**src/rtl/gp_engine_pkg.sv**
```systemverilog
// Shared types and constants for the GP engine command sequencer.
package gp_engine_pkg;

  // Opcode field location inside a command header word.
  localparam int OP_MSB = 31;
  localparam int OP_LSB = 30;

  typedef enum logic [1:0] {
    OP_END   = 2'b00,
    OP_WRITE = 2'b01,
    OP_POLL  = 2'b10,
    OP_WAIT  = 2'b11
  } opcode_e;

  typedef enum logic [2:0] {
    ST_IDLE    = 3'd0,
    ST_F0_REQ  = 3'd1,
    ST_F0_WAIT = 3'd2,
    ST_F1_REQ  = 3'd3,
    ST_F1_WAIT = 3'd4,
    ST_ISSUE   = 3'd5,
    ST_RESP    = 3'd6,
    ST_DELAY   = 3'd7
  } state_e;

endpackage

```
**src/rtl/gp_cmd_exec_fsm.sv**
```systemverilog
// Command-execution sequencer: fetches two-word commands from the command
// buffer and executes them as single master transactions until END.
//
// Handshakes:
//   - Command buffer: cmd_rd_en is a one-cycle request; the FSM then waits
//     for cmd_rd_valid and captures cmd_out in that cycle.
//   - Master request: mst_o_valid and all request fields stay stable until
//     the cycle in which mst_i_ready is high; the request is taken on that
//     edge. A read response is accepted only while in RESP, on mst_i_rd_valid.
module gp_cmd_exec_fsm
  import gp_engine_pkg::*;
#(
  parameter int ADDR_WIDTH = 32,
  parameter int DATA_WIDTH = 32,
  parameter int PC_WIDTH   = 8,
  parameter int POLL_MAX   = 1024
) (
  input  logic                  clk,
  input  logic                  rst,
  input  logic                  start,
  input  logic [PC_WIDTH-1:0]   start_pc,
  output logic                  busy,
  output logic                  done,
  output logic                  err,
  output logic [PC_WIDTH-1:0]   err_pc,
  output logic [DATA_WIDTH-1:0] last_rd_data,
  output logic                  cmd_rd_en,
  output logic [ADDR_WIDTH-1:0] cmd_addr,
  input  logic                  cmd_rd_valid,
  input  logic [DATA_WIDTH-1:0] cmd_out,
  output logic                  mst_o_valid,
  output logic [ADDR_WIDTH-1:0] mst_o_addr,
  output logic [DATA_WIDTH-1:0] mst_o_wr_data,
  output logic                  mst_o_rd0_wr1,
  input  logic                  mst_i_ready,
  input  logic                  mst_i_rd_valid,
  input  logic [DATA_WIDTH-1:0] mst_i_rd_data,
  output state_e                dbg_state
);

  state_e                state_q;
  logic [PC_WIDTH-1:0]   pc_q;
  logic [DATA_WIDTH-1:0] hdr_q;
  logic [DATA_WIDTH-1:0] operand_q;
  // Shared counter: poll attempts already made, or remaining delay cycles.
  logic [31:0]           cnt_q;

  logic                  busy_q;
  logic                  done_q;
  logic                  err_q;
  logic [PC_WIDTH-1:0]   err_pc_q;
  logic [DATA_WIDTH-1:0] last_rd_data_q;
  logic                  cmd_rd_en_q;
  logic [ADDR_WIDTH-1:0] cmd_addr_q;
  logic                  mst_valid_q;
  logic [ADDR_WIDTH-1:0] mst_addr_q;
  logic [DATA_WIDTH-1:0] mst_wr_data_q;
  logic                  mst_wr_q;

  opcode_e               op;
  logic [31:0]           tgt_addr;
  logic [PC_WIDTH-1:0]   pc_plus1;
  logic [PC_WIDTH-1:0]   pc_plus2;
  logic [ADDR_WIDTH-1:0] start_pc_ext;
  logic [ADDR_WIDTH-1:0] pc_plus1_ext;
  logic [ADDR_WIDTH-1:0] pc_plus2_ext;
  logic [31:0]           poll_next;

  // Header decode and PC arithmetic; PC arithmetic wraps at 2^PC_WIDTH.
  assign op           = opcode_e'(hdr_q[OP_MSB:OP_LSB]);
  assign tgt_addr     = {hdr_q[OP_LSB-1:0], 2'b00};
  assign pc_plus1     = pc_q + PC_WIDTH'(1);
  assign pc_plus2     = pc_q + PC_WIDTH'(2);
  assign start_pc_ext = {{(ADDR_WIDTH-PC_WIDTH){1'b0}}, start_pc};
  assign pc_plus1_ext = {{(ADDR_WIDTH-PC_WIDTH){1'b0}}, pc_plus1};
  assign pc_plus2_ext = {{(ADDR_WIDTH-PC_WIDTH){1'b0}}, pc_plus2};
  assign poll_next    = cnt_q + 32'd1;

  // Sequencer FSM with registered outputs; next-command entry advances pc by 2.
  always_ff @(posedge clk) begin
    if (rst) begin
      state_q        <= ST_IDLE;
      pc_q           <= '0;
      hdr_q          <= '0;
      operand_q      <= '0;
      cnt_q          <= '0;
      busy_q         <= 1'b0;
      done_q         <= 1'b0;
      err_q          <= 1'b0;
      err_pc_q       <= '0;
      last_rd_data_q <= '0;
      cmd_rd_en_q    <= 1'b0;
      cmd_addr_q     <= '0;
      mst_valid_q    <= 1'b0;
      mst_addr_q     <= '0;
      mst_wr_data_q  <= '0;
      mst_wr_q       <= 1'b0;
    end else begin
      done_q      <= 1'b0;
      cmd_rd_en_q <= 1'b0;
      case (state_q)
        ST_IDLE: begin
          if (start) begin
            state_q     <= ST_F0_REQ;
            pc_q        <= start_pc;
            cmd_addr_q  <= start_pc_ext;
            cmd_rd_en_q <= 1'b1;
            busy_q      <= 1'b1;
            err_q       <= 1'b0;
          end
        end
        ST_F0_REQ: state_q <= ST_F0_WAIT;
        ST_F0_WAIT: begin
          if (cmd_rd_valid) begin
            hdr_q       <= cmd_out;
            state_q     <= ST_F1_REQ;
            cmd_addr_q  <= pc_plus1_ext;
            cmd_rd_en_q <= 1'b1;
          end
        end
        ST_F1_REQ: state_q <= ST_F1_WAIT;
        ST_F1_WAIT: begin
          if (cmd_rd_valid) begin
            operand_q <= cmd_out;
            case (op)
              OP_END: begin
                state_q <= ST_IDLE;
                done_q  <= 1'b1;
                busy_q  <= 1'b0;
              end
              OP_WRITE, OP_POLL: begin
                state_q       <= ST_ISSUE;
                mst_valid_q   <= 1'b1;
                mst_addr_q    <= ADDR_WIDTH'(tgt_addr);
                mst_wr_data_q <= cmd_out;
                mst_wr_q      <= (op == OP_WRITE);
                cnt_q         <= '0;
              end
              default: begin
                // WAIT with a zero operand costs no extra cycle.
                if (cmd_out == '0) begin
                  state_q     <= ST_F0_REQ;
                  pc_q        <= pc_plus2;
                  cmd_addr_q  <= pc_plus2_ext;
                  cmd_rd_en_q <= 1'b1;
                end else begin
                  state_q <= ST_DELAY;
                  cnt_q   <= 32'(cmd_out);
                end
              end
            endcase
          end
        end
        ST_ISSUE: begin
          if (mst_i_ready) begin
            mst_valid_q <= 1'b0;
            if (mst_wr_q) begin
              state_q     <= ST_F0_REQ;
              pc_q        <= pc_plus2;
              cmd_addr_q  <= pc_plus2_ext;
              cmd_rd_en_q <= 1'b1;
            end else begin
              state_q <= ST_RESP;
            end
          end
        end
        ST_RESP: begin
          if (mst_i_rd_valid) begin
            last_rd_data_q <= mst_i_rd_data;
            if (mst_i_rd_data == operand_q) begin
              state_q     <= ST_F0_REQ;
              pc_q        <= pc_plus2;
              cmd_addr_q  <= pc_plus2_ext;
              cmd_rd_en_q <= 1'b1;
            end else if (poll_next < 32'(POLL_MAX)) begin
              state_q     <= ST_ISSUE;
              cnt_q       <= poll_next;
              mst_valid_q <= 1'b1;
            end else begin
              state_q  <= ST_IDLE;
              err_q    <= 1'b1;
              err_pc_q <= pc_q;
              busy_q   <= 1'b0;
            end
          end
        end
        ST_DELAY: begin
          cnt_q <= cnt_q - 32'd1;
          if (cnt_q == 32'd1) begin
            state_q     <= ST_F0_REQ;
            pc_q        <= pc_plus2;
            cmd_addr_q  <= pc_plus2_ext;
            cmd_rd_en_q <= 1'b1;
          end
        end
        default: state_q <= ST_IDLE;
      endcase
    end
  end

  assign busy          = busy_q;
  assign done          = done_q;
  assign err           = err_q;
  assign err_pc        = err_pc_q;
  assign last_rd_data  = last_rd_data_q;
  assign cmd_rd_en     = cmd_rd_en_q;
  assign cmd_addr      = cmd_addr_q;
  assign mst_o_valid   = mst_valid_q;
  assign mst_o_addr    = mst_addr_q;
  assign mst_o_wr_data = mst_wr_data_q;
  assign mst_o_rd0_wr1 = mst_wr_q;
  assign dbg_state     = state_q;

endmodule

```
**config.mk**
```make
export PLATFORM = ihp-sg13g2
export DESIGN_NAME = gp_cmd_exec_fsm
export DESIGN_NICKNAME = d
export VERILOG_FILES = /design/src/rtl/gp_engine_pkg.sv /design/src/rtl/gp_cmd_exec_fsm.sv
export SDC_FILE = /design/constraint.sdc
export NUM_CORES = 1
export LEC_CHECK = 0
export BUFFER_PORTS_ARGS = -buffer_cell sg13g2_buf_2
export CAP_MARGIN = 20
export CORE_MARGIN = 25
export CORE_UTILIZATION = 30
export DETAILED_ROUTE_END_ITERATION = 6
export PLACE_DENSITY = 0.55
export SKIP_LAST_GASP = 1
export SLEW_MARGIN = 20
export SYNTH_ARGS = -nofsm -noshare
export SYNTH_HDL_FRONTEND = slang
export SYNTH_SLANG_ARGS = --single-unit
```
**constraint.sdc**
```tcl
create_clock -name clk -period 2.4 [get_ports clk]
set_clock_uncertainty 0.15 [all_clocks]
set_input_delay 0.24 -clock clk [delete_from_list [all_inputs] [get_ports clk]]
set_output_delay 0.24 -clock clk [all_outputs]
set_load 0.03 [all_outputs]
```
**ihp-sg13g2_excerpts/config.mk**
```make
# From ihp-sg13g2/config.mk (excerpt)
# The design's config.mk overrides what is set with ?=.
export DONT_USE_CELLS += \
sg13g2_lgcp_1 \
sg13g2_sighold \
sg13g2_slgcp_1 \
sg13g2_dfrbp_2
export IO_PLACER_V ?= Metal2
export IO_PLACER_H ?= Metal3
export CORE_MARGIN ?= 17.5
export PLACE_DENSITY ?= 0.65
export MIN_ROUTING_LAYER    ?= Metal2
export MAX_ROUTING_LAYER    ?= Metal5
```
**ihp-sg13g2_excerpts/tech.lef**
```lef
# From ihp-sg13g2/lef/sg13g2_tech.lef (excerpt)
LAYER Metal1
  TYPE ROUTING ;
  DIRECTION HORIZONTAL ;
  PITCH 0.42 ;
  WIDTH 0.16 ;
END Metal1
LAYER Metal2
  TYPE ROUTING ;
  DIRECTION VERTICAL ;
  PITCH 0.48 ;
  WIDTH 0.20 ;
END Metal2
LAYER Metal3
  TYPE ROUTING ;
  DIRECTION HORIZONTAL ;
  PITCH 0.42 ;
  WIDTH 0.20 ;
END Metal3
LAYER Metal4
  TYPE ROUTING ;
  DIRECTION VERTICAL ;
  PITCH 0.48 ;
  WIDTH 0.20 ;
END Metal4
LAYER Metal5
  TYPE ROUTING ;
  DIRECTION HORIZONTAL ;
  PITCH 0.42 ;
  WIDTH 0.20 ;
END Metal5
# From ihp-sg13g2/lef/sg13g2_stdcell.lef (excerpt)
SITE CoreSite
  CLASS CORE ;
  SIZE 0.48 BY 3.78 ;
END CoreSite
```
**ihp-sg13g2_excerpts/setRC.tcl**
```tcl
# From ihp-sg13g2/setRC.tcl (excerpt)
# Resistance in kohm and capacitance in pF, per um of wire. Final timing uses extracted values instead.
set_layer_rc -layer Metal2 -resistance 2.53519E-03 -capacitance 1.69121E-04
set_layer_rc -layer Metal3 -resistance 1.54329E-03 -capacitance 1.82832E-04
set_layer_rc -layer Metal4 -resistance 6.31424E-04 -capacitance 1.66454E-04
set_layer_rc -layer Metal5 -resistance 6.84051E-04 -capacitance 8.57431E-05
set_wire_rc -signal -resistance 2.07259E-03 -capacitance 1.73072E-04
set_wire_rc -clock -resistance 2.48603E-03 -capacitance 1.44812E-04
```
**ihp-sg13g2_excerpts/cells.lib**
```liberty
/* Excerpt of the cell library that the flow read, with its values unchanged. It holds, for a
   selection of cell families, the type with the most instances after synthesis of run 1. It also
   covers part of the worst setup path after synthesis of run 1. Delay tables are given for some
   arcs of that path, cut to the rows and columns near its slews and loads. The other tables are
   samples, cut to their first index points. Everything else is left out. */
/* ihp-sg13g2/lib/sg13g2_stdcell_typ_1p20V_25C.lib */
library (sg13g2_stdcell_typ_1p20V_25C) {
  delay_model : table_lookup;
  capacitive_load_unit (1,pf);
  leakage_power_unit : "1pW";
  time_unit : "1ns";
  voltage_unit : "1V";
  input_threshold_pct_fall : 50;
  input_threshold_pct_rise : 50;
  nom_temperature : 25;
  nom_voltage : 1.2;
  output_threshold_pct_fall : 50;
  output_threshold_pct_rise : 50;
  slew_lower_threshold_pct_fall : 20;
  slew_lower_threshold_pct_rise : 20;
  slew_upper_threshold_pct_fall : 80;
  slew_upper_threshold_pct_rise : 80;
  operating_conditions (sg13g2_stdcell_typ_1p20V_25C) {
    process : 1;
    temperature : 25;
    voltage : 1.2;
  }
  power_lut_template (POWER_7x7ds1) {
    variable_1 : input_transition_time;
    variable_2 : total_output_net_capacitance;
  }
  lu_table_template (TIMING_DELAY_7x7ds1) {
    variable_1 : input_net_transition;
    variable_2 : total_output_net_capacitance;
  }
  power_lut_template (passive_POWER_7x1ds1) {
    variable_1 : input_transition_time;
  }
  cell (sg13g2_a21oi_1) {
    area : 9.072;
    cell_leakage_power : 114.477;
    pin (Y) {
      direction : "output";
      function : "!((A1*A2)+B1)";
      max_capacitance : 0.3;
    }
    pin (A1) {
      direction : "input";
      capacitance : 0.00301392;
      rise_capacitance : 0.00298592;
      fall_capacitance : 0.00304192;
    }
    pin (A2) {
      direction : "input";
      capacitance : 0.00304949;
      rise_capacitance : 0.00309582;
      fall_capacitance : 0.00300316;
    }
    pin (B1) {
      direction : "input";
      capacitance : 0.00287829;
      rise_capacitance : 0.0029488;
      fall_capacitance : 0.00280779;
    }
  }
  cell (sg13g2_a21oi_2) {
    area : 14.5152;
    pin (Y) {
      direction : "output";
      function : "!((A1*A2)+B1)";
      max_capacitance : 0.6;
      timing () {
        related_pin : "A2";
        timing_sense : negative_unate;
        timing_type : combinational;
        cell_rise (TIMING_DELAY_7x7ds1) {
          index_1 ("0.0186, 0.0966");
          index_2 ("0.001, 0.0468");
          values ( \
            "0.0509954, 0.185723", \
            "0.0785486, 0.218856" \
          );
        }
      }
    }
    pin (A1) {
      direction : "input";
      capacitance : 0.00581304;
      rise_capacitance : 0.00575811;
      fall_capacitance : 0.00586796;
    }
    pin (A2) {
      direction : "input";
      capacitance : 0.00608028;
      rise_capacitance : 0.00617136;
      fall_capacitance : 0.0059892;
    }
    pin (B1) {
      direction : "input";
      capacitance : 0.00564011;
      rise_capacitance : 0.00578165;
      fall_capacitance : 0.00549856;
    }
  }
  cell (sg13g2_and4_1) {
    area : 14.5152;
    pin (X) {
      direction : "output";
      function : "(A*B*C*D)";
      max_capacitance : 0.3;
      timing () {
        related_pin : "C";
        timing_sense : positive_unate;
        timing_type : combinational;
        cell_rise (TIMING_DELAY_7x7ds1) {
          index_1 ("0.0186, 0.0966, 0.174");
          index_2 ("0.001, 0.0234, 0.039");
          values ( \
            "0.135677, 0.218892, 0.264012", \
            "0.163985, 0.247489, 0.292928", \
            "0.185561, 0.270213, 0.315775" \
          );
        }
      }
    }
    pin (A) {
      direction : "input";
      capacitance : 0.00236977;
      rise_capacitance : 0.0023564;
      fall_capacitance : 0.00238314;
    }
    pin (B) {
      direction : "input";
      capacitance : 0.00249579;
      rise_capacitance : 0.00253026;
      fall_capacitance : 0.00246131;
    }
    pin (C) {
      direction : "input";
      capacitance : 0.00249119;
      rise_capacitance : 0.00253497;
      fall_capacitance : 0.00244741;
    }
    pin (D) {
      direction : "input";
      capacitance : 0.00249915;
      rise_capacitance : 0.00255237;
      fall_capacitance : 0.00244592;
    }
  }
  cell (sg13g2_buf_1) {
    area : 7.2576;
    cell_leakage_power : 110.317;
    pin (X) {
      direction : "output";
      function : "A";
      max_capacitance : 0.3;
    }
    pin (A) {
      direction : "input";
      capacitance : 0.00226339;
      rise_capacitance : 0.00229273;
      fall_capacitance : 0.00223405;
    }
  }
  cell (sg13g2_buf_2) {
    area : 9.072;
    pin (X) {
      direction : "output";
      function : "A";
      max_capacitance : 0.6;
      timing () {
        related_pin : "A";
        timing_sense : positive_unate;
        timing_type : combinational;
        cell_rise (TIMING_DELAY_7x7ds1) {
          index_1 ("0.0186, 0.0966");
          index_2 ("0.001, 0.0468");
          values ( \
            "0.0560683, 0.126202", \
            "0.0935084, 0.164723" \
          );
        }
      }
    }
    pin (A) {
      direction : "input";
      capacitance : 0.00261926;
      rise_capacitance : 0.002663;
      fall_capacitance : 0.00257552;
    }
  }
  cell (sg13g2_dfrbpq_1) {
    area : 48.9888;
    cell_leakage_power : 510.516;
    pin (Q) {
      direction : "output";
      function : "IQ";
      max_capacitance : 0.3;
    }
    pin (CLK) {
      direction : "input";
      capacitance : 0.00276968;
      rise_capacitance : 0.00296935;
      fall_capacitance : 0.00253673;
      internal_power () {
        rise_power (passive_POWER_7x1ds1) {
          index_1 ("0.0186, 0.0966, 0.174");
          values ( \
            "0.0110468, 0.0106605, 0.0106869" \
          );
        }
      }
    }
    pin (D) {
      direction : "input";
      capacitance : 0.00141962;
      rise_capacitance : 0.00140953;
      fall_capacitance : 0.00142972;
    }
    pin (RESET_B) {
      direction : "input";
      capacitance : 0.00508666;
      rise_capacitance : 0.00509659;
      fall_capacitance : 0.00507838;
    }
    ff (IQ,IQN) {
      clear : "RESET_B'";
      clocked_on : "CLK";
      next_state : "D";
    }
  }
  cell (sg13g2_nand2_1) {
    area : 7.2576;
    cell_leakage_power : 81.2456;
    pin (Y) {
      direction : "output";
      function : "!(A*B)";
      max_capacitance : 0.3;
      internal_power () {
        related_pin : "B";
        rise_power (POWER_7x7ds1) {
          index_1 ("0.0186, 0.0966, 0.174");
          index_2 ("0.001, 0.0234");
          values ( \
            "0.00191815, 0.00206323", \
            "0.00176814, 0.00192937", \
            "0.00188254, 0.00186873" \
          );
        }
      }
    }
    pin (A) {
      direction : "input";
      capacitance : 0.00288593;
      rise_capacitance : 0.00292764;
      fall_capacitance : 0.00284422;
    }
    pin (B) {
      direction : "input";
      capacitance : 0.00297812;
      rise_capacitance : 0.00309603;
      fall_capacitance : 0.0028602;
    }
  }
  cell (sg13g2_nand3_1) {
    area : 9.072;
    pin (Y) {
      direction : "output";
      function : "!(A*B*C)";
      max_capacitance : 0.3;
      timing () {
        related_pin : "B";
        timing_sense : negative_unate;
        timing_type : combinational;
        cell_fall (TIMING_DELAY_7x7ds1) {
          index_1 ("0.0186, 0.0966, 0.174");
          index_2 ("0.001, 0.0234");
          values ( \
            "0.0533148, 0.188643", \
            "0.0793009, 0.223065", \
            "0.0964369, 0.254611" \
          );
        }
      }
    }
    pin (A) {
      direction : "input";
      capacitance : 0.00287977;
      rise_capacitance : 0.00291574;
      fall_capacitance : 0.0028438;
    }
    pin (B) {
      direction : "input";
      capacitance : 0.00300949;
      rise_capacitance : 0.00311491;
      fall_capacitance : 0.00290407;
    }
    pin (C) {
      direction : "input";
      capacitance : 0.00297917;
      rise_capacitance : 0.00310025;
      fall_capacitance : 0.00285809;
    }
  }
  cell (sg13g2_o21ai_1) {
    area : 9.072;
    cell_leakage_power : 126.64;
    pin (Y) {
      direction : "output";
      function : "!((A1+A2)*B1)";
      max_capacitance : 0.3;
      timing () {
        related_pin : "A1";
        timing_sense : negative_unate;
        timing_type : combinational;
        cell_rise (TIMING_DELAY_7x7ds1) {
          index_1 ("0.0186, 0.0966");
          index_2 ("0.001, 0.0234");
          values ( \
            "0.0668415, 0.223627", \
            "0.0953483, 0.256032" \
          );
        }
      }
    }
    pin (A1) {
      direction : "input";
      capacitance : 0.00337155;
      rise_capacitance : 0.00346418;
      fall_capacitance : 0.00327892;
    }
    pin (A2) {
      direction : "input";
      capacitance : 0.0033406;
      rise_capacitance : 0.00352754;
      fall_capacitance : 0.00315366;
    }
    pin (B1) {
      direction : "input";
      capacitance : 0.00320963;
      rise_capacitance : 0.00329962;
      fall_capacitance : 0.00311964;
    }
  }
}
```
# The excerpt's cells in the synthesized netlist of run 1
# synth_cells_by_type
cell	count	area_um2
nand2_1	381	2765.1
dfrbpq_1	223	10924.5
a21oi_1	214	1941.4
buf_1	137	994.3
o21ai_1	91	825.6
nand3_1	20	181.4
buf_2	15	136.1
and4_1	6	87.1
a21oi_2	1	14.5
other types (26)	387	4244.9
all cells	1475	22115.0

# Cell delays on the worst setup path before layout of run 1
# OpenSTA, ideal clock, no wires.
# synth_launch
path_type	flip-flop to flip-flop
launch_clk_at_ns	0.0000
# synth_arcs
cell	arc	edge_in_out	input_slew_ns	load_pF	arc_delay_ns
dfrbpq_1	CLK to Q	rise to rise	0.0000	0.0087	0.1698
buf_8	A to X	rise to rise	0.0467	0.0295	0.0807
and4_1	C to X	rise to rise	0.0294	0.0027	0.1458
buf_2	A to X	rise to rise	0.0376	0.0117	0.0816
nand4_1	B to Y	rise to fall	0.0364	0.0026	0.0898
buf_2	A to X	fall to fall	0.0828	0.0231	0.1211
or3_1	A to X	fall to fall	0.0492	0.0092	0.1710
o21ai_1	A1 to Y	fall to rise	0.0549	0.0062	0.1170
nand3_1	B to Y	rise to fall	0.1013	0.0036	0.0968
buf_4	A to X	fall to fall	0.0630	0.0171	0.0950
a21oi_2	A2 to Y	fall to rise	0.0295	0.0248	0.1254
nand2_2	B to Y	rise to fall	0.1303	0.0084	0.0827
buf_8	A to X	fall to fall	0.0492	0.0499	0.0950
buf_16	A to X	fall to fall	0.0349	0.0328	0.0766
o21ai_1	A1 to Y	fall to rise	0.0227	0.0014	0.0712
# synth_capture
t_arrival_ns	1.6195
t_required_ns	2.1202
slack_ns	0.5007

==> reports/qor.csv, run 1 <==
metric,value,unit
FMAX,0.4405,GHz
Worst-Skew Late Latency,0.32,ns
Worst EP required,2.44,ns
max-fanout violation count,0,
"leading cell types in the layout, fill and taps excluded","nand2_1, dfrbpq_1, tiehi, a21oi_1, buf_2",
placer congestion estimate,0.5470,
Longest Clk Path Bufs,3,
Netlist cell types,35,
Sum Neg Setup Slack,0,ns
Reg-to-Reg Start,cnt_q[14],
Fillers,4713,
Tapcells,0,
Leak,2919,nW
Antenna Cells,0,
# port buffers,196,
vias in the first global route,11678,
hold-fix buffers at CTS,37,
Metal3 wire length,29.21,mm
flop2flop setup slack,0.27,ns
grt total ovfl,0,
Final Max Slew Viols,0,
Design Power,10.90,mW
cts bufs inserted,33,
Pre-Repair DR Iteration Count,5,
Syn Inst Count,1475,
via count,11324,
largest net degree at the start of global routing,9,
first-pass GRT wire length,89.22,mm
"Seq/Total Area, Yosys",49.40,%
clock sinks,223,
Final setup viols,0,
Hold Path Class,in2reg,
FP Rows,71,
arrival time at the worst endpoint,2.31,ns
worst vdd ir,18630,uV
DIE AREA,103400,um2
Reg-to-Reg End,pc_q[4],
P per Cell Area,394.6,nW/um2
Syn Area/Cell,14.99,um2
CTS resizes,0,
"most common cell after layout, fill and taps aside",nand2_1,
post-layout net count,2078,
WL/cell,30.79,um
Clock Root Buffer,buf_8,
"Cell Area, Placed",25610,um2
status,"complete, no violations",
I/O pins,223,
final WL,61.55,mm
initial antenna violation count,0,
Starting DRT DRC Count,710,
post-synth top area share,49.40,%
Initial Utilization,30.44,%
routed vias/inst,5.665,
Worst-Margin Slew,0.5555,ns
Area growth syn-to-layout,24.91,%
die width,321.5,um
Worst R2R Path Depth,9,
H-Tree Level Count,2,
Clock transition at path regs,0.03,ns
worst setup path class,in2reg,
worst slew margin relative to its limit,77.84,%
count of max-cap constraint violations,0,
Finished Core Util,38.02,%
post-route ant nets,0,
"top cells by area, synth","dfrbpq_1, nand2_1, a21oi_1",
Core ar.,72660,um2
Synth Warn #,1,
CP Max Fanout,8,
Metal2 WL,31.10,mm
hpwl dp,48.72,mm
number of synthesized register bits,223,
DRC,0,
CP Capture Type,register,
Tcrit/Tclk final,94.60,%
RSZ-0062 raised after global routing,no,
Reg area,10920,um2
leading area contributor after synthesis,dfrbpq_1,
crit path launch,cmd_out[25],
Post-CTS Setup Inserts,0,
final hold violation count,0,
fin area,27620,um2
Metal4 WL post-DR,1.209,mm
clock tree from TritonCTS,built,
synthesized area,22120,um2
GRT Util Overall,7.589,%
fin crit period,2.270,ns
CP endpoint,cnt_q[30],
overall die height,321.5,um
Critical Path Source Type,input port,
share of post-route cells with drive strength above 1,12.36,%
Multi-input gate area,9636,um2
## kinds of logic after synthesis
kind of cell | share of synthesized area [%]
flip-flops | 49.40
AND/OR/NAND/NOR | 23.69
buffers and inverters | 6.966
other | 0.06564
multiplexers | 1.723
AO/OA/AOI/OAI | 15.40
XOR/XNOR | 2.757
## cells in the mapped netlist, drive strengths merged
cell type / number
nor3: 42
nand2b: 15
nand2: 382
or4: 3
a22oi: 20
o21ai: 91
xnor2: 5
buf: 162
inv: 27
and4: 6
a21o: 7
or2: 7
nand4: 20
nor4: 27
xor2: 37
and3: 7
nand3: 20
tiehi: 1
dfrbpq: 223
and2: 44
mux2: 21
tielo: 1
a221oi: 22
or3: 6
nor2b: 8
nor2: 56
a21oi: 215
## state kept, by name (all words and copies together) (netlist names), 30 cells and up
name           flops
cnt_q             32
operand_q         32
mst_o_addr        30
hdr_q             32
last_rd_data      32
mst_o_wr_data     32
## how the worst min path moves through the flow
stage / from / endpoint / slack, ns / cells past startpoint
final: cmd_out[1] / mst_o_wr_data[1] / 0.03 / 3
after global routing: cmd_out[18] / mst_o_wr_data[18] / 0.01 / 3
after CTS: start_pc[6] / pc_q[6] / 0.003 / 3
after detailed placement: hdr_q[29] / mst_o_addr[31] / 0.14 / 2
after global placement: hdr_q[12] / mst_o_addr[14] / 0.13 / 2
after floorplan: hdr_q[8] / mst_o_addr[10] / 0.12 / 2
## per-layer routing
metal	part of all wire (%)	track usage [%]
Metal2	51	17.74
Metal3	47	12.97
Metal4	2.0	0.09062
Metal5	0.055	0
## power breakdown
| group | total [mW] | internal (mW) | switching (mW) |
|---|---|---|---|
| Clock | 2.95 | 1.84 | 1.11 |
| Sequential | 5.55 | 5.41 | 0.144 |
| Combinational | 2.40 | 0.879 | 1.52 |
| Total | 10.9 | 8.13 | 2.77 |
## critical path, cell delays in order
cell,delay [ns]
buf_2,0.14
nor4_1,0.37
nand4_1,0.34
nor2_1,0.35
a221oi_1,0.18
nor2_1,0.12
and2_1,0.26
buf_1,0.17
o21ai_1,0.09
o21ai_1,0.05
## layout make-up
type                            instances  area share, %
Clock inverter                          1        0.01970
Sequential cell                       223          39.55
Clock buffer                           33          5.025
Inverter                               27         0.5386
Timing Repair Buffer                  405          13.45
Multi-Input combinational cell       1061          34.88
Tie cell                              249          6.542
## per-stage QoR
step | setup WS, ns | hold slack [ns] | instances
after floorplan | 0.5007 | 0.1233 | 1722
after global placement | -0.1277 | 0.1328 | 1927
after detailed placement | -0.1345 | 0.1359 | 1927
after CTS | 0.1600 | 0.003315 | 1998
after global routing | 0.04689 | 0.01042 | 1999
final | 0.1296 | 0.02939 | 1999
Note: power is estimated with default switching activity, not from simulation.
==> inputs of run 2 (changes only) <==
- BUFFER_PORTS_ARGS: -buffer_cell sg13g2_buf_2 -> unset
- DONT_BUFFER_PORTS: unset -> 1
- PLACE_DENSITY: 0.55 -> 0.51
==> run 2 against run 1 <==
The run now ends with hold timing unresolved; sequential share of layout area grew 1.7 points; worst setup slack improved by 0.0093 ns; register-to-register slack worse by 0.13 ns; core utilization shrank 1.6 points; global-route usage rose by 0.61 points; routed wire length is 7.8% higher; first-iteration DRC count down 15%; combinational power is 7% lower; via count shrank 4.3%; largest cell class unchanged; largest power group unchanged; highest routed layer unchanged.
==> reports/qor.csv, run 2 (synthesis results as in run 1) <==
metric,value,unit
Tapcells,0,
failing checks,hold timing,
largest net degree at the start of global routing,171,
Critical Path Source Type,register,
share of post-route cells with drive strength above 1,2.587,%
Hold Path Class,in2reg,
die width,321.5,um
via count,10841,
Metal3 wire length,31.63,mm
FP Rows,71,
Design Power,10.82,mW
Metal4 WL post-DR,1.639,mm
sequential group share of total power,52.1,%
placer congestion estimate,0.5324,
switching part of the total power,25.18,%
RSZ-0062 raised after global routing,no,
DRC,0,
CP Max Fanout,7,
worst setup path class,reg2reg,
post-layout net count,1896,
overall die height,321.5,um
fin crit period,2.261,ns
P per Cell Area,408.8,nW/um2
Area growth syn-to-layout,19.65,%
Gate power share,20.5,%
grt total ovfl,0,
initial antenna violation count,7,
Final Max Slew Viols,0,
FMAX,0.4423,GHz
Reg-to-Reg Start,cnt_q[3],
Sum Neg Setup Slack,0,ns
Worst EP required,2.43,ns
Worst Hold Depth,1,
DIE AREA,103400,um2
vias in the first global route,10949,
final WL,66.36,mm
arrival time at the worst endpoint,2.30,ns
CTS resizes,0,
Worst-Skew Late Latency,0.33,ns
final hold violation count,41,
Pre-Repair DR Iteration Count,4,
routed vias/inst,5.918,
Starting DRT DRC Count,603,
cts bufs inserted,33,
CP Capture Type,register,
Worst R2R Path Depth,10,
Leak,2997,nW
Tcrit/Tclk final,94.21,%
count of max-cap constraint violations,0,
post-route ant nets,0,
hold_sp,rst,
Worst-Margin Slew,0.3803,ns
max-fanout violation count,0,
Clock transition at path regs,0.03,ns
GRT Util Overall,8.202,%
Hold Path End,pc_q[1],
Hold WS,-0.1010,ns
I/O pins,223,
worst slew margin relative to its limit,84.83,%
first-pass GRT wire length,92.49,mm
hpwl dp,45.57,mm
Finished Core Util,36.42,%
Clock Root Buffer,buf_8,
"most common cell after layout, fill and taps aside",nand2_1,
clock sinks,223,
WL/cell,36.22,um
# port buffers,0,
Fillers,4688,
"leading cell types in the layout, fill and taps excluded","nand2_1, dfrbpq_1, tiehi, a21oi_1, buf_1",
Core ar.,72660,um2
worst vdd ir,12660,uV
status,"finished, violations left",
Metal2 WL,32.85,mm
cell internal pwr,8.089,mW
clock power share,27.4,%
Reg-to-Reg End,cnt_q[15],
H-Tree Level Count,2,
flop2flop setup slack,0.14,ns
Longest Clk Path Bufs,3,
P_sw,2.724,mW
clock tree from TritonCTS,built,
Initial Utilization,30.44,%
Final setup viols,0,
## run 2: cell count changes in the layout (fill, tap and decap cells not counted), sizes merged
cell and delta:
antennanp +15, buf -231, dlygate4sd3 +49
## run 2: critical path, cell delays in order, from the launching register on
cell	delay [ns]
dfrbpq_1	0.23
and4_1	0.23
nand4_1	0.26
or3_1	0.24
o21ai_1	0.15
nand3_1	0.11
buf_4	0.11
a21oi_2	0.14
nand2_2	0.18
buf_1	0.19
o21ai_1	0.12
## run 2: repair_timing
action / CTS / global route
endpoints found under the setup margin: 0 / 26
hold buffers: 87 / 0
hold endpoints to repair: 168 / 0
setup buffers: 0 / 3
## run 2: power by group through the flow
stage / sequential, mW / clock, mW / combinational [mW]
final: 5.63 / 2.96 / 2.22
after global routing: 5.66 / 3.14 / 2.49
after CTS: 5.64 / 3.01 / 2.18
after detailed placement: 5.69 / 0 / 2.02
after global placement: 5.69 / 0 / 2.03
after floorplan: 5.60 / 0 / 1.60
## run 2: area by class of cell
cell class | count | area [um2] | share of cell area, %
flip-flops and latches | 223 | 10920 | 41.28
multi-input cells | 1061 | 9636 | 36.42
repair buffers | 223 | 2469 | 9.332
tie cells | 249 | 1807 | 6.829
clock buffers | 33 | 1388 | 5.245
inverters | 27 | 148.8 | 0.5623
diodes | 15 | 81.65 | 0.3086
clock inverters | 1 | 5.443 | 0.02057
## run 2: worst max path at each step
stage                 start  slack, ns  cells past startpoint                end
3_5_place_dp       cnt_q[3]       0.10                      9          cnt_q[15]
3_3_place_gp       cnt_q[3]       0.21                      9          cnt_q[20]
2_1_floorplan      cnt_q[2]       0.50                     14          cnt_q[28]
6_report           cnt_q[3]       0.14                     10          cnt_q[15]
4_1_cts            cnt_q[3]        0.1                      9          cnt_q[25]
5_1_grt        dbg_state[2]       0.02                      9  mst_o_wr_data[20]
## run 2: through the flow
step	std cells	setup slack, ns	area, um2
6_report	1832	0.1389	26460
5_1_grt	1823	0.02028	26410
4_1_cts	1812	0.09871	26340
3_5_place_dp	1691	0.1046	23520
3_3_place_gp	1691	0.2104	23520
2_1_floorplan	1722	0.5007	23910
## run 2: metal layers
metal | share of wire (%) | track usage (%) | vias to the layer above
Metal3 | 48 | 14.15 | 220
Metal4 | 2.5 | 0.2678 | 14
Metal2 | 50 | 18.75 | 5013
Metal5 | 0.35 | 0.06632 | -
Metal1 | - | - | 5594
==> inputs of run 3 (changes only) <==
- REMOVE_ABC_BUFFERS: unset -> 1
==> run 3 against run 2 <==
The flow still finishes with violations (hold timing); cell count is 1.4% higher; routed wire length is 1.6% lower; worst setup slack better by 0.046 ns; hold slack worse by 0.012 ns; core utilization is 0.34 points higher.
==> reports/qor.csv, run 3 (synthesis results as in run 1) <==
metric,value,unit
status,"finished, violations left",
failing checks,hold timing,
GRT Util Overall,7.991,%
CP max stage delay,0.38,ns
fin crit period,2.215,ns
Core ar.,72660,um2
Finished Core Util,36.76,%
"Cell Area, Placed",23630,um2
worst slew margin relative to its limit,83.54,%
top routing layer used,Metal5,
WL/cell,35.14,um
routed vias/inst,5.988,
Top delay family on crit path,buffers and inverters,
arrival time at the worst endpoint,2.27,ns
P per Cell Area,406.2,nW/um2
clock tree from TritonCTS,built,
I/O pins,223,
count of max-cap constraint violations,0,
worst vdd ir,18960,uV
Worst-Margin Slew,0.4127,ns
max-fanout violation count,0,
Initial Utilization,30.44,%
CP Depth,10,
Cells after DPL,1694,
post-layout net count,1907,
cts bufs inserted,33,
"leading cell types in the layout, fill and taps excluded","nand2_1, dfrbpq_1, tiehi, a21oi_1, buf_1",
post-route ant nets,0,
Area growth syn-to-layout,20.77,%
H-Tree Level Count,2,
Clock transition at path regs,0.03,ns
RSZ-0062 raised after global routing,yes,
final hold violation count,85,
vias in the first global route,11044,
Post-CTS Setup Inserts,0,
Leak,2982,nW
Bufs and invs on worst path,5,
grt total ovfl,0,
via count,11125,
FMAX,0.4515,GHz
Metal3 wire length,30.43,mm
largest net degree at the start of global routing,104,
Tcrit/Tclk final,92.28,%
Final WS setup,0.1852,ns
Pre-Repair DR Iteration Count,4,
initial antenna violation count,14,
Slowest cell on crit path,dlygate4sd3_1,
Worst Hold Depth,1,
CP Capture Type,register,
worst setup path class,reg2reg,
Place WS,0.2275,ns
Metal4 WL post-DR,2.358,mm
share of post-route cells with drive strength above 1,3.282,%
Worst R2R Path Depth,10,
Final setup viols,0,
Starting DRT DRC Count,678,
final WL,65.29,mm
Final Max Slew Viols,0,
Clock Root Buffer,buf_8,
Design Power,10.85,mW
first-pass GRT wire length,91.02,mm
Metal2 WL,32.42,mm
"Critical Path, Cell by Cell",buf_1 > inv_1 > nand2_1 > nor2_1 > nand2_1 > buf_1 > buf_1 > nand2_1 > a21oi_1 > dlygate4sd3_1,
"most common cell after layout, fill and taps aside",nand2_1,
Tapcells,0,
Worst EP required,2.45,ns
Hold Path Class,in2reg,
placer congestion estimate,0.5362,
CP Max Fanout,8,
Worst-Skew Late Latency,0.32,ns
die width,321.5,um
clock sinks,223,
Longest Clk Path Bufs,3,
fin area,26710,um2
DIE AREA,103400,um2
Critical Path Source Type,register,
overall die height,321.5,um
DRC,0,
hpwl dp,45.26,mm
Fillers,4666,
Finished Layout Cells,1858,
FP Rows,71,
Hold WS,-0.1126,ns
# port buffers,0,
[run 3: cell count changes in the layout (fill, tap and decap cells not counted), sizes merged]
cell,delta
antennanp,+15
buf,+11
[run 3: what timing repair did]
| action | CTS | global route |
|---|---|---|
| hold buffers | 87 | 0 |
| endpoints found under the setup margin | 0 | 5 |
| resized for setup | 0 | 5 |
| endpoints found under the hold margin | 182 | 0 |
[run 3: path summary, 6_finish.rpt]
path	from	endpoint	slack (ns)
worst max-delay path	dbg_state[1]	mst_o_wr_data[15]	0.19
worst min-delay path	rst	hdr_q[2]	-0.11
worst max register to register	dbg_state[1]	mst_o_wr_data[15]	0.19
worst min register to register	hdr_q[15]	mst_o_addr[17]	0.14
[run 3: final cells by class]
type                       count  area (um2)  share of cell area [%]
clock inverter                 1       5.443                 0.02038
antenna                       30       163.3                  0.6114
multi-input combinational   1061        9642                   36.10
timing repair buffer         234        2631                   9.850
clock buffer                  33        1388                   5.197
sequential                   223       10920                   40.90
inverter                      27       148.8                  0.5570
tie                          249        1807                   6.766
[run 3: routing by layer]
| layer | track usage, % | vias to the layer above |
|---|---|---|
| Metal1 | - | 5621 |
| Metal2 | 18.35 | 5220 |
| Metal3 | 13.51 | 272 |
| Metal4 | 0.6220 | 12 |
| Metal5 | 0 | - |
[run 3: power by group]
group	internal, mW	switching (mW)
combinational	0.839	1.39
sequential	5.41	0.228
clock	1.84	1.13
total	8.09	2.76
[run 3: metrics by stage]
step / hold WS [ns] / TNS [ns]
detailed placement: 0.1344 / 0
floorplan: 0.1165 / -51.82
CTS: 0.001777 / 0
global route: 0.01590 / -0.01302
finish: -0.1126 / 0
global placement: 0.1312 / 0
